### config.mk
export PLATFORM = asap7
export DESIGN_NAME = run_check_table
export DESIGN_NICKNAME = d
export VERILOG_FILES = /design/src/rtl/program_run_checker_pkg.sv /design/src/rtl/program_run_checker_table.sv
export SDC_FILE = /design/constraint.sdc
export NUM_CORES = 1
export LEC_CHECK = 0
export ABC_CLOCK_PERIOD_IN_PS = 325
export BUFFER_PORTS_ARGS = -buffer_cell BUFx2_ASAP7_75t_R
export CORE_UTILIZATION = 49
export CORNER = WC
export CTS_CLUSTER_DIAMETER = 20
export DETAILED_ROUTE_END_ITERATION = 8
export HOLD_SLACK_MARGIN = 10.0
export PLACE_DENSITY = 0.74
export SYNTH_ARGS = -nofsm -noshare
export SYNTH_HDL_FRONTEND = slang
export SYNTH_SLANG_ARGS = --single-unit
### constraint.sdc
# times in ps, capacitances in fF
create_clock -name clk_i -period 325 [get_ports clk_i]
set_input_delay 65 -clock clk_i [delete_from_list [all_inputs] [get_ports clk_i]]
set_output_delay 65 -clock clk_i [all_outputs]
set_load 2 [all_outputs]
### src/rtl/program_run_checker_pkg.sv
// Shared types for the program run checker.
//   state_t     : run controller FSM states
//   exp_entry_t : one expectation-table record {valid, addr, data}
// EXP_DW / EXP_AW mirror the checker's DW / AW parameters; the top refuses
// to elaborate if they disagree.
package program_run_checker_pkg;

  localparam int EXP_DW = 8;
  localparam int EXP_AW = 8;

  typedef enum logic [2:0] {
    IDLE,
    HOLD_RST,
    RUN,
    CHECK,
    DONE
  } state_t;

  typedef struct packed {
    logic              valid;
    logic [EXP_AW-1:0] addr;
    logic [EXP_DW-1:0] data;
  } exp_entry_t;

endpackage

### src/rtl/program_run_checker_table.sv
// Expectation table: NCHK-entry register file, one write port, one
// combinational read port, synchronous clear of the valid bits.
//   clk_i            : clock
//   clr_i            : synchronous clear of all valid bits
//   we_i             : write strobe (out-of-range widx_i is ignored)
//   widx_i           : write index
//   waddr_i, wdata_i : DM address / expected word to store
//   ridx_i           : read index
//   rentry_o         : entry at ridx_i (all zero when out of range)
module run_check_table
  import program_run_checker_pkg::*;
#(
  parameter int NCHK = 4,
  parameter int IW   = 2
) (
  input  logic              clk_i,
  input  logic              clr_i,
  input  logic              we_i,
  input  logic [IW-1:0]     widx_i,
  input  logic [EXP_AW-1:0] waddr_i,
  input  logic [EXP_DW-1:0] wdata_i,
  input  logic [IW-1:0]     ridx_i,
  output exp_entry_t        rentry_o
);

  exp_entry_t tbl_q [NCHK];

  // Only the valid bits are cleared; stale addr/data are never trusted
  // without a valid bit.
  always_ff @(posedge clk_i) begin
    if (clr_i) begin
      for (int i = 0; i < NCHK; i++) begin
        tbl_q[i].valid <= 1'b0;
      end
    end else if (we_i && (32'(widx_i) < NCHK)) begin
      tbl_q[widx_i] <= '{valid: 1'b1, addr: waddr_i, data: wdata_i};
    end
  end

  assign rentry_o = (32'(ridx_i) < NCHK) ? tbl_q[ridx_i] : '0;

endmodule

After elaboration in Yosys (flattened, before gate mapping)
Memory sizes are Yosys's and may differ from the RTL's.
Cells that the tools add are included.

cells by class
  muxes and demuxes = 8
  reductions and logical operators = 1

operators by type and width
  cell                 count
  two-way mux 17 bit   1
  OR reduction 17 bit  1
  two-way mux 1 bit    5
  two-way mux 2 bit    2

word-level totals
  flip-flop bits (word level) = 0
  RAM bits = 68
  memories kept = 1

memories
  memory  depth  width  read ports  clocked after memory_dff  wr ports  line                             source
  tbl_q   4      17     1           0                         4         program_run_checker_table.sv:26  exp_entry_t tbl_q [NCHK];

Logic depth before layout (Yosys ltp)
Gate-level depths: netlist of the first run.

  depth in word-level cells = 5
  depth in mapped cells = 6
  gate-level depth less buffers = 3

Worst setup path before layout of the first run
No wires, ideal clock.

  path type = input port to output port
  start point = input port ridx_i[0]
  end point = output port rentry_o[10] (netlist name)
  stages = 5
  setup slack = 3.8 ps
  arrival time = 256.2 ps
  cells stage by stage = BUFx3 INVx2 BUFx2 OA211x2 AO21x1

RTL lines
  what             line                             source
  start, declared  program_run_checker_table.sv:22  input logic [IW-1:0] ridx_i,
  end, declared    program_run_checker_table.sv:23  output exp_entry_t rentry_o

==> reports/qor.csv, run 1 <==
metric,value,unit
final_nets,482,
synth.distinct_cells,19,
worstSetupPathType,reg -> out,
r2r_setup_slack,111,ps
hold_class,in -> reg,
worstSetupStartpoint,tbl_q[2][9],
rsz0062_at_grt,true,
cts_sinks,68,
syn_nets,426,
clkLatencyLatePin,96,ps
yosysWarnings,1,
fin_crit_sh,1.234,
place_inst,502,
m4_length,128,um
critical_path.startpoint_type,register,
grt_overflow,0,
required,260,ps
cts-root-buf,BUFx2,
p_int,0.0004299,W
drc,0,
slew_headroom,0.6451,
wl_m3,502,um
diodes,0,
routabilityCongestion,0.5223,
synth-main-ff-cell,DFFHQNx1,
clk_pin_slew,61,ps
via_per_inst,7.254,
grt_pass1_wl,1662,um
worstPathCellList,"NAND2x1, OA211x2, AO21x1, BUFx3",
die_w,11.99,um
switchingPower,0.0001559,W
largest_reg_flops,68,
violations,negative setup slack,
vias,3888,
tns,-1179,ps
first_pass_iters,4,
syn-cell-area,48.87,um2
yosysSeqAreaShare,0.4057,
area_growth,16.26,%
synth_top_area_cell,DFFHQNx1,
netlist_top_cells_count,"DFFHQNx1 (68), INVx1 (67), AO21x1 (56), AO21x2 (44)",
power_frac_clock,0.291,
endpoint_kind,output port,
cp_slowest_stage_delay,99,ps
p_seq_frac,0.459,
drive_gt1_frac,0.3621,
cts_max_level,3,
drt_iter0_drc,98,
timing.rr.start,tbl_q[2][13],
worstPathArrival,336,ps
synth_seq_cells,68,
synth_area_leaders,"DFFHQNx1 (41%), AO21x1 (10%), AO21x2 (9.2%)",
grtUsageTotal,0.08741,
async_flop_share,0,
p_leak,662.5,nW
fin_cells,536,
outcome,finished with violations,
cpMaxStageDelayCell,DFFHQNx1,
grt_max_degree,42,
route.antenna.remaining_nets,0,
cap_violations,0,
finClkSkew,0,ps
numPortBuffers,39,
reg.largest.list,tbl_q (68),
finalHoldViolations,0,
yosysMostFrequentCell,DFFHQNx1,
p_comb_frac,0.250,
setup_ws,-76.04,ps
ir_worst_vdd,3.994,mV
die_area,143.7,um2
max_freq,2494,MHz
finalSetupViolCount,17,
yosysTopAreaCellShare,0.4057,
die_h,11.99,um
syn_inst,403,
swShare,0.2658,
cts_tree,done,
worst_pin_slew,113.6,ps
cp_max_fo,2,
io-pin-count,40,
rows,36,
post_drt_wl_per_cell,1.953,um
numCtsBuffers,9,
grt_pass1_vias,3509,
avgSynthCellArea,0.1213,um2
period_minus_slack,401.0,ps
core-area,96.58,um2
top_register,tbl_q,
hpwl,687.4,um
wl_m2,389,um
initial_utilization,0.5060,
hold_path_startpoint,wdata_i[2],
drv_slew,0,
power.density,10320,nW/um2
cts_max_path_buffers,2,
routed_wl,1047,um
[power groups by stage]
| stage | registers, W | clock network [W] | logic [W] |
|---|---|---|---|
| detailed placement | 0.000278 | 0 | 0.000133 |
| floorplan | 0.000275 | 0 | 0.000109 |
| finish | 0.000269 | 0.000171 | 0.000147 |
| CTS | 0.000269 | 0.000170 | 0.000144 |
| global route | 0.000271 | 0.000177 | 0.000154 |
| global placement | 0.000277 | 0 | 0.000132 |
[critical path, delay by kind of cell, from the launching register on]
family | cells | cell delay, ps
AOI/OAI and AO/OA | 2 | 91
buffers and inverters | 1 | 31
DFF | 1 | 99
and+or+nand+nor | 1 | 18
[cells in the final DEF, fill, tap and decap left out]
cell type | synthesis | routed
DFFHQNx1 | 68 | 68
INVx1 | 67 | 67
BUFx2 | 23 | 60
AO21x1 | 56 | 56
AO21x2 | 44 | 44
AND5x1 | 32 | 32
AND4x1 | 32 | 32
BUFx3 | 6 | 20
NOR2x1 | 18 | 18
NAND2x1 | 17 | 17
OA211x2 | 17 | 17
BUFx6f | 7 | 7
INVx2 | 4 | 4
BUFx5 | 0 | 4
AND2x2 | 3 | 3
OR4x2 | 2 | 2
OR4x1 | 2 | 2
OR3x1 | 2 | 2
AOI21x1 | 2 | 2
BUFx10 | 0 | 2
BUFx24 | 0 | 2
INVx3 | 0 | 1
INVx5 | 0 | 1
BUFx4f | 1 | 1
[timing repair]
item                       in CTS  in global routing
gates cloned                    0                  0
setup buffers                  12                  4
gates resized for setup        17                  0
hold buffers                    1                  1
pin swaps                      23                 13
hold endpoints to repair        2                  2
setup endpoints to repair      17                 17
[routing by layer]
metal / global-route usage / vias up / part of all wire
M1: - / 1522 / -
M2: 0.2067 / 2054 / 0.37
M3: 0.1701 / 279 / 0.48
M4: 0.02797 / 33 / 0.12
M5: 0.02132 / 0 / 0.025
M6: 0 / 0 / 0
M7: 0 / - / 0
[stage by stage]
| stage | power (W) | util | hold slack, ps | cell area (um2) | setup WS [ps] |
|---|---|---|---|---|---|
| after global routing | 0.0006027 | 0.5883 | 11.17 | 56.82 | -87.26 |
| after floorplan | 0.0003843 | - | 79.32 | 48.87 | 3.818 |
| after detailed placement | 0.0004110 | 0.5491 | 82.14 | 53.03 | -28.58 |
| after CTS | 0.0005830 | 0.5845 | 10.60 | 56.45 | -73.46 |
| after global placement | 0.0004095 | 0.5491 | 82.02 | 53.03 | -24.33 |
| final | 0.0005865 | 0.5883 | 17.04 | 56.82 | -76.04 |
[kinds of logic after synthesis]
family                 synth area share
AOI/OAI and AO/OA                0.2375
buffers and inverters            0.1331
DFF                              0.4057
and+or+nand+nor                  0.2237
[final cells by class]
class / instances / area (um2)
flip-flops and latches: 68 / 19.83
fillers: 483 / 39.76
clock inverters: 2 / 0.1750
multi-input cells: 227 / 22.54
repair buffers: 82 / 6.955
inverters: 71 / 3.164
well taps: 72 / 2.100
clock buffers: 14 / 2.056
[final timing paths]
| kind | endpoint | depth (start not counted) |
|---|---|---|
| max | rentry_o[9] | 4 |
| max reg2reg | tbl_q[2][13] | 4 |
| min | tbl_q[0][2] | 3 |
| min reg2reg | tbl_q[1][16] | 1 |
Power figures use the tool's default switching activity.
==> run 2, diff against run 1 <==
CORE_UTILIZATION = 59   (was 49)
GPL_TIMING_DRIVEN = 0   (was unset)
MAX_ROUTING_LAYER = M5   (was unset)
PLACE_DENSITY = 0.86   (was 0.74)
==> reports/qor.csv, run 2 (synthesis results as in run 1) <==
metric,value,unit,change
reg2reg_depth,3,,was 4
die_area,123.2,um2,was 143.7 um2
io-pin-count,40,,unchanged
cts_max_level,3,,unchanged
outcome,finished with violations,,unchanged
numPortBuffers,36,,was 39
vias,3968,,was 3888
worstSetupStartpoint,tbl_q[2][13],,was tbl_q[2][9]
top_register,tbl_q,,unchanged
ir_worst_vdd,3.137,mV,was 3.994 mV
worstPathArrival,335,ps,was 336 ps
setup_ws,-74.65,ps,was -76.04 ps
drt_iter0_drc,97,,was 98
routabilityCongestion,0.6029,,was 0.5223
max_freq,2502,MHz,was 2494 MHz
die_h,11.10,um,was 11.99 um
r2r_setup_slack,137,ps,was 111 ps
largest_reg_flops,68,,unchanged
grt_overflow,0,,unchanged
fin_cells,539,,was 536
hold_class,in -> reg,,unchanged
die_w,11.10,um,was 11.99 um
clk_pin_slew,57,ps,was 61 ps
final_common_cell,BUFx2,,was DFFHQNx1
grt_max_degree,12,,was 42
area_growth,16.44,%,was 16.26%
rows,33,,was 36
p_leak,661.0,nW,was 662.5 nW
place_inst,505,,was 502
worstSetupPathType,reg -> out,,unchanged
drv_slew,0,,unchanged
holdWs,18.81,ps,was 17.04 ps
rr_endpoint,tbl_q[2][1],,was tbl_q[2][13]
finalHoldViolations,0,,unchanged
fin_crit_sh,1.230,,was 1.234
drc,0,,unchanged
dpl-instance-area,53.42,um2,was 53.03 um2
reg.largest.list,tbl_q (68),,unchanged
power.density,10010,nW/um2,was 10320 nW/um2
grt_pass1_vias,3747,,was 3509
period_minus_slack,399.6,ps,was 401.0 ps
finClkSkew,0,ps,unchanged
fin_area,56.91,um2,was 56.82 um2
endpoint_kind,output port,,unchanged
final_cell_mix,"BUFx2 (71), DFFHQNx1 (68), INVx1 (67)",,"was DFFHQNx1 (68), INVx1 (67), BUFx2 (60)"
grt_pass1_wl,1792,um,was 1662 um
route.antenna.remaining_nets,0,,unchanged
critical_path.startpoint_type,register,,unchanged
violations,negative setup slack,,unchanged
numCtsBuffers,9,,unchanged
finalSetupViolCount,17,,unchanged
first_pass_iters,4,,unchanged
hpwl,784.6,um,was 687.4 um
cp_max_fo,2,,unchanged
clkLatencyLatePin,99,ps,was 96 ps
worst_pin_slew,98.99,ps,was 113.6 ps
slew_headroom,0.6907,,was 0.6451
cts_sinks,68,,unchanged
post_drt_wl_per_cell,2.104,um,was 1.953 um
cts_max_path_buffers,2,,unchanged
rsz0062_at_grt,true,,unchanged
cts-root-buf,BUFx2,,unchanged
cp-endpoint,rentry_o[13],,was rentry_o[9]
drive_gt1_frac,0.3742,,was 0.3621
cap_violations,0,,unchanged
via_per_inst,7.362,,was 7.254
final_nets,491,,was 482
diodes,0,,unchanged
cts_tree,done,,unchanged
grtUsageTotal,0.1507,,was 0.08741
core-area,80.83,um2,was 96.58 um2
routed_wl,1134,um,was 1047 um
initial_utilization,0.6046,,was 0.5060
required,260,ps,about the same
timing.rr.start,tbl_q[2][1],,was tbl_q[2][13]
run 2: cell count changes in the layout (fill, tap and decap cells not counted):
| cell | delta |
|---|---|
| INVx5 | -1 |
| BUFx24 | -1 |
| BUFx10 | +1 |
| BUFx5 | -4 |
| BUFx2 | +11 |
| BUFx3 | +3 |
run 2: worst max-delay path, stage by stage (launching register included):
cell and delay (ps):
DFFHQNx1 95, NAND2x1 18, OA211x2 60, AO21x1 35
BUFx3 30
run 2: report_power, final:
group / internal, W / leakage, nW / switching, W
Combinational: 0.0000819 / 427 / 0.0000671
Sequential: 0.000251 / 200 / 0.0000173
Clock: 0.0000816 / 34.1 / 0.0000696
run 2: through the flow:
| stage | setup TNS [ps] | power (W) | setup slack (ps) | util |
|---|---|---|---|---|
| 2_1_floorplan | 0 | 0.0003843 | 3.818 | - |
| 3_3_place_gp | -696.9 | 0.0004102 | -55.98 | 0.6609 |
| 3_5_place_dp | -746.7 | 0.0004126 | -58.65 | 0.6609 |
| 4_1_cts | -1158 | 0.0005674 | -72.03 | 0.7040 |
| 5_1_grt | -1369 | 0.0005833 | -85.75 | 0.7040 |
| 6_report | -1153 | 0.0005696 | -74.65 | 0.7040 |
run 2: cell type report:
type,instances,area [um2]
Multi-Input combinational cell,227,22.54
Clock inverter,1,0.07290
Tap cell,66,1.925
Inverter,71,3.164
Buffer,37,3.339
Clock buffer,15,1.852
Fill cell,426,23.93
Sequential cell,68,19.83
Timing Repair Buffer,54,4.184
run 2: worst min path at each step:
stage / depth (start not counted) / start / slack [ps] / to
after global routing: 3 / waddr_i[7] / 11 / tbl_q[3][15]
after floorplan: 1 / tbl_q[1][16] / 79 / tbl_q[1][16]
after CTS: 3 / waddr_i[7] / 17 / tbl_q[3][15]
after detailed placement: 1 / tbl_q[1][16] / 82 / tbl_q[1][16]
after global placement: 1 / tbl_q[1][16] / 81 / tbl_q[1][16]
final: 3 / waddr_i[7] / 19 / tbl_q[3][15]
run 2: layer usage:
metal,wire [um],track usage
M3,553,0.2363
M4,161,0.04501
M2,392,0.2546
M6,0,-
M5,27,0.02560
M7,0,-
run 2: what timing repair did:
action / in CTS / in global routing
pin swaps: 15 / 9
setup buffers: 16 / 0
hold buffers: 2 / 0
resized for setup: 17 / 0
hold endpoints to repair: 2 / 0
endpoints found under the setup margin: 17 / 17
gates cloned: 0 / 0
==> run 3, diff against run 2 <==
CTS_BUF_LIST = BUFx8_ASAP7_75t_R BUFx16f_ASAP7_75t_R   (was unset)
==> reports/qor.csv, run 3 (synthesis results as in run 1) <==
metric,value,unit,change
drive_gt1_frac,0.3726,,was 0.3742
diodes,0,,unchanged
power.density,10270,nW/um2,was 10010 nW/um2
area_growth,17.48,%,was 16.44%
grt_pass1_vias,3810,,was 3747
seq_area,19.83,um2,unchanged
worst_pin_slew,99.72,ps,was 98.99 ps
routed_wl,1168,um,was 1134 um
drv_slew,0,,unchanged
finalHoldViolations,0,,unchanged
place_ws,-58.65,ps,unchanged
cts_max_level,3,,unchanged
die_area,123.2,um2,unchanged
ir_worst_vdd,3.384,mV,was 3.137 mV
grtUsageTotal,0.1547,,was 0.1507
holdBufCountCts,0,,was 2
endpoint_kind,output port,,unchanged
numPortBuffers,36,,unchanged
io-pin-count,40,,unchanged
final_nets,493,,was 491
grt_pass1_wl,1831,um,was 1792 um
hold_class,in -> reg,,unchanged
outcome,finished with violations,,unchanged
rsz0062_at_grt,true,,unchanged
final.fill_count,419,,was 426
utilization,0.7103,,was 0.7040
fin_cells,541,,was 539
max_freq,2737,MHz,was 2502 MHz
final_common_cell,INVx1,,was BUFx2
hpwl,784.6,um,unchanged
required,260,ps,about the same
top_register,tbl_q,,unchanged
clk_pin_slew,23,ps,was 57 ps
die_h,11.10,um,unchanged
grt_max_degree,12,,unchanged
tns,-620.4,ps,was -1153 ps
numCtsBuffers,9,,unchanged
core-area,80.83,um2,unchanged
critical_path.startpoint_type,register,,unchanged
drt_iter0_drc,95,,was 97
rows,33,,unchanged
finClkSkew,0,ps,unchanged
first_pass_iters,4,,unchanged
worstSetupPathType,reg -> out,,unchanged
period_minus_slack,365.4,ps,was 399.6 ps
cts_tree,done,,unchanged
route.antenna.remaining_nets,0,,unchanged
reg.largest.list,tbl_q (68),,unchanged
final_cell_mix,"INVx1 (69), DFFHQNx1 (68), BUFx2 (61)",,"was BUFx2 (71), DFFHQNx1 (68), INVx1 (67)"
post_drt_wl_per_cell,2.159,um,was 2.104 um
largest_reg_flops,68,,unchanged
fin_crit_sh,1.124,,was 1.230
drc,0,,unchanged
cts-root-buf,BUFx8,,was BUFx2
vias,4047,,was 3968
initial_utilization,0.6046,,unchanged
multi_input_area,22.54,um2,unchanged
cts_max_path_buffers,2,,unchanged
grt_overflow,0,,unchanged
clkLatencyLatePin,76,ps,was 99 ps
slew_headroom,0.6884,,was 0.6907
p_leak,670.8,nW,was 661.0 nW
cp_max_fo,2,,unchanged
via_per_inst,7.481,,was 7.362
cap_violations,0,,unchanged
worstPathArrival,300,ps,was 335 ps
place_inst,505,,unchanged
die_w,11.10,um,unchanged
cts_sinks,68,,unchanged
finalSetupViolCount,17,,unchanged
violations,negative setup slack,,unchanged
setup_ws,-40.37,ps,was -74.65 ps
routabilityCongestion,0.6029,,unchanged
## run 3: cell types whose count changed in the layout (fill, tap and decap cells not counted)
cell	previous run	this run
BUFx2	71	61
INVx1	67	69
INVx2	4	6
BUFx4f	1	2
BUFx8	0	9
INVx3	1	2
BUFx16f	0	1
BUFx24	1	0
BUFx10	3	0
## run 3: through the flow
step                instance area [um2]  hold WS (ps)  power [W]
finish                            57.42         11.66  0.0005894
global route                      57.42         11.97  0.0006036
CTS                               57.12         11.30  0.0005845
detailed placement                53.42         82.28  0.0004126
global placement                  53.42         81.37  0.0004102
floorplan                         48.87         79.32  0.0003843
## run 3: repair_timing
action,in CTS,in global routing
setup buffers,16,4
resized for setup,20,0
pin swaps,17,5
endpoints found under the setup margin,17,17
## run 3: area by class of cell
type	instances	share of cell area
Inverter	71	0.05536
Timing Repair Buffer	56	0.07542
Buffer	37	0.05891
Clock buffer	10	0.03301
Tap cell	66	0.03352
Sequential cell	68	0.3454
Multi-Input combinational cell	227	0.3926
Clock inverter	6	0.005841
## run 3: metal layers
metal | up-vias | global-route usage | wire length (um)
M4 | 55 | 0.03844 | 173
M7 | - | - | 0
M1 | 1544 | - | -
M5 | 0 | 0.03652 | 38
M3 | 383 | 0.2416 | 571
M2 | 2065 | 0.2609 | 384
M6 | 0 | - | 0
## run 3: worst paths after layout
kind | start | end | slack [ps] | cells after the start
setup / recovery | tbl_q[2][5] | rentry_o[5] | -40 | 4
hold / removal | clr_i | tbl_q[1][16] | 12 | 2
setup reg to reg | tbl_q[2][6] | tbl_q[2][6] | 114 | 4
hold reg to reg | tbl_q[1][16] | tbl_q[1][16] | 83 | 1
## run 3: critical path, cell delays in order, from the launching register on
cell	delay, ps
DFFHQNx1	85
NAND2x1	16
OA211x2	54
AO21x1	38
BUFx3	32
## run 3: where the power goes
group	internal, W	switching [W]	leakage [nW]	total (W)
Sequential	0.000254	0.0000174	200	0.000271
Combinational	0.0000835	0.0000682	430	0.000152
Clock	0.0000933	0.0000729	40.7	0.000166
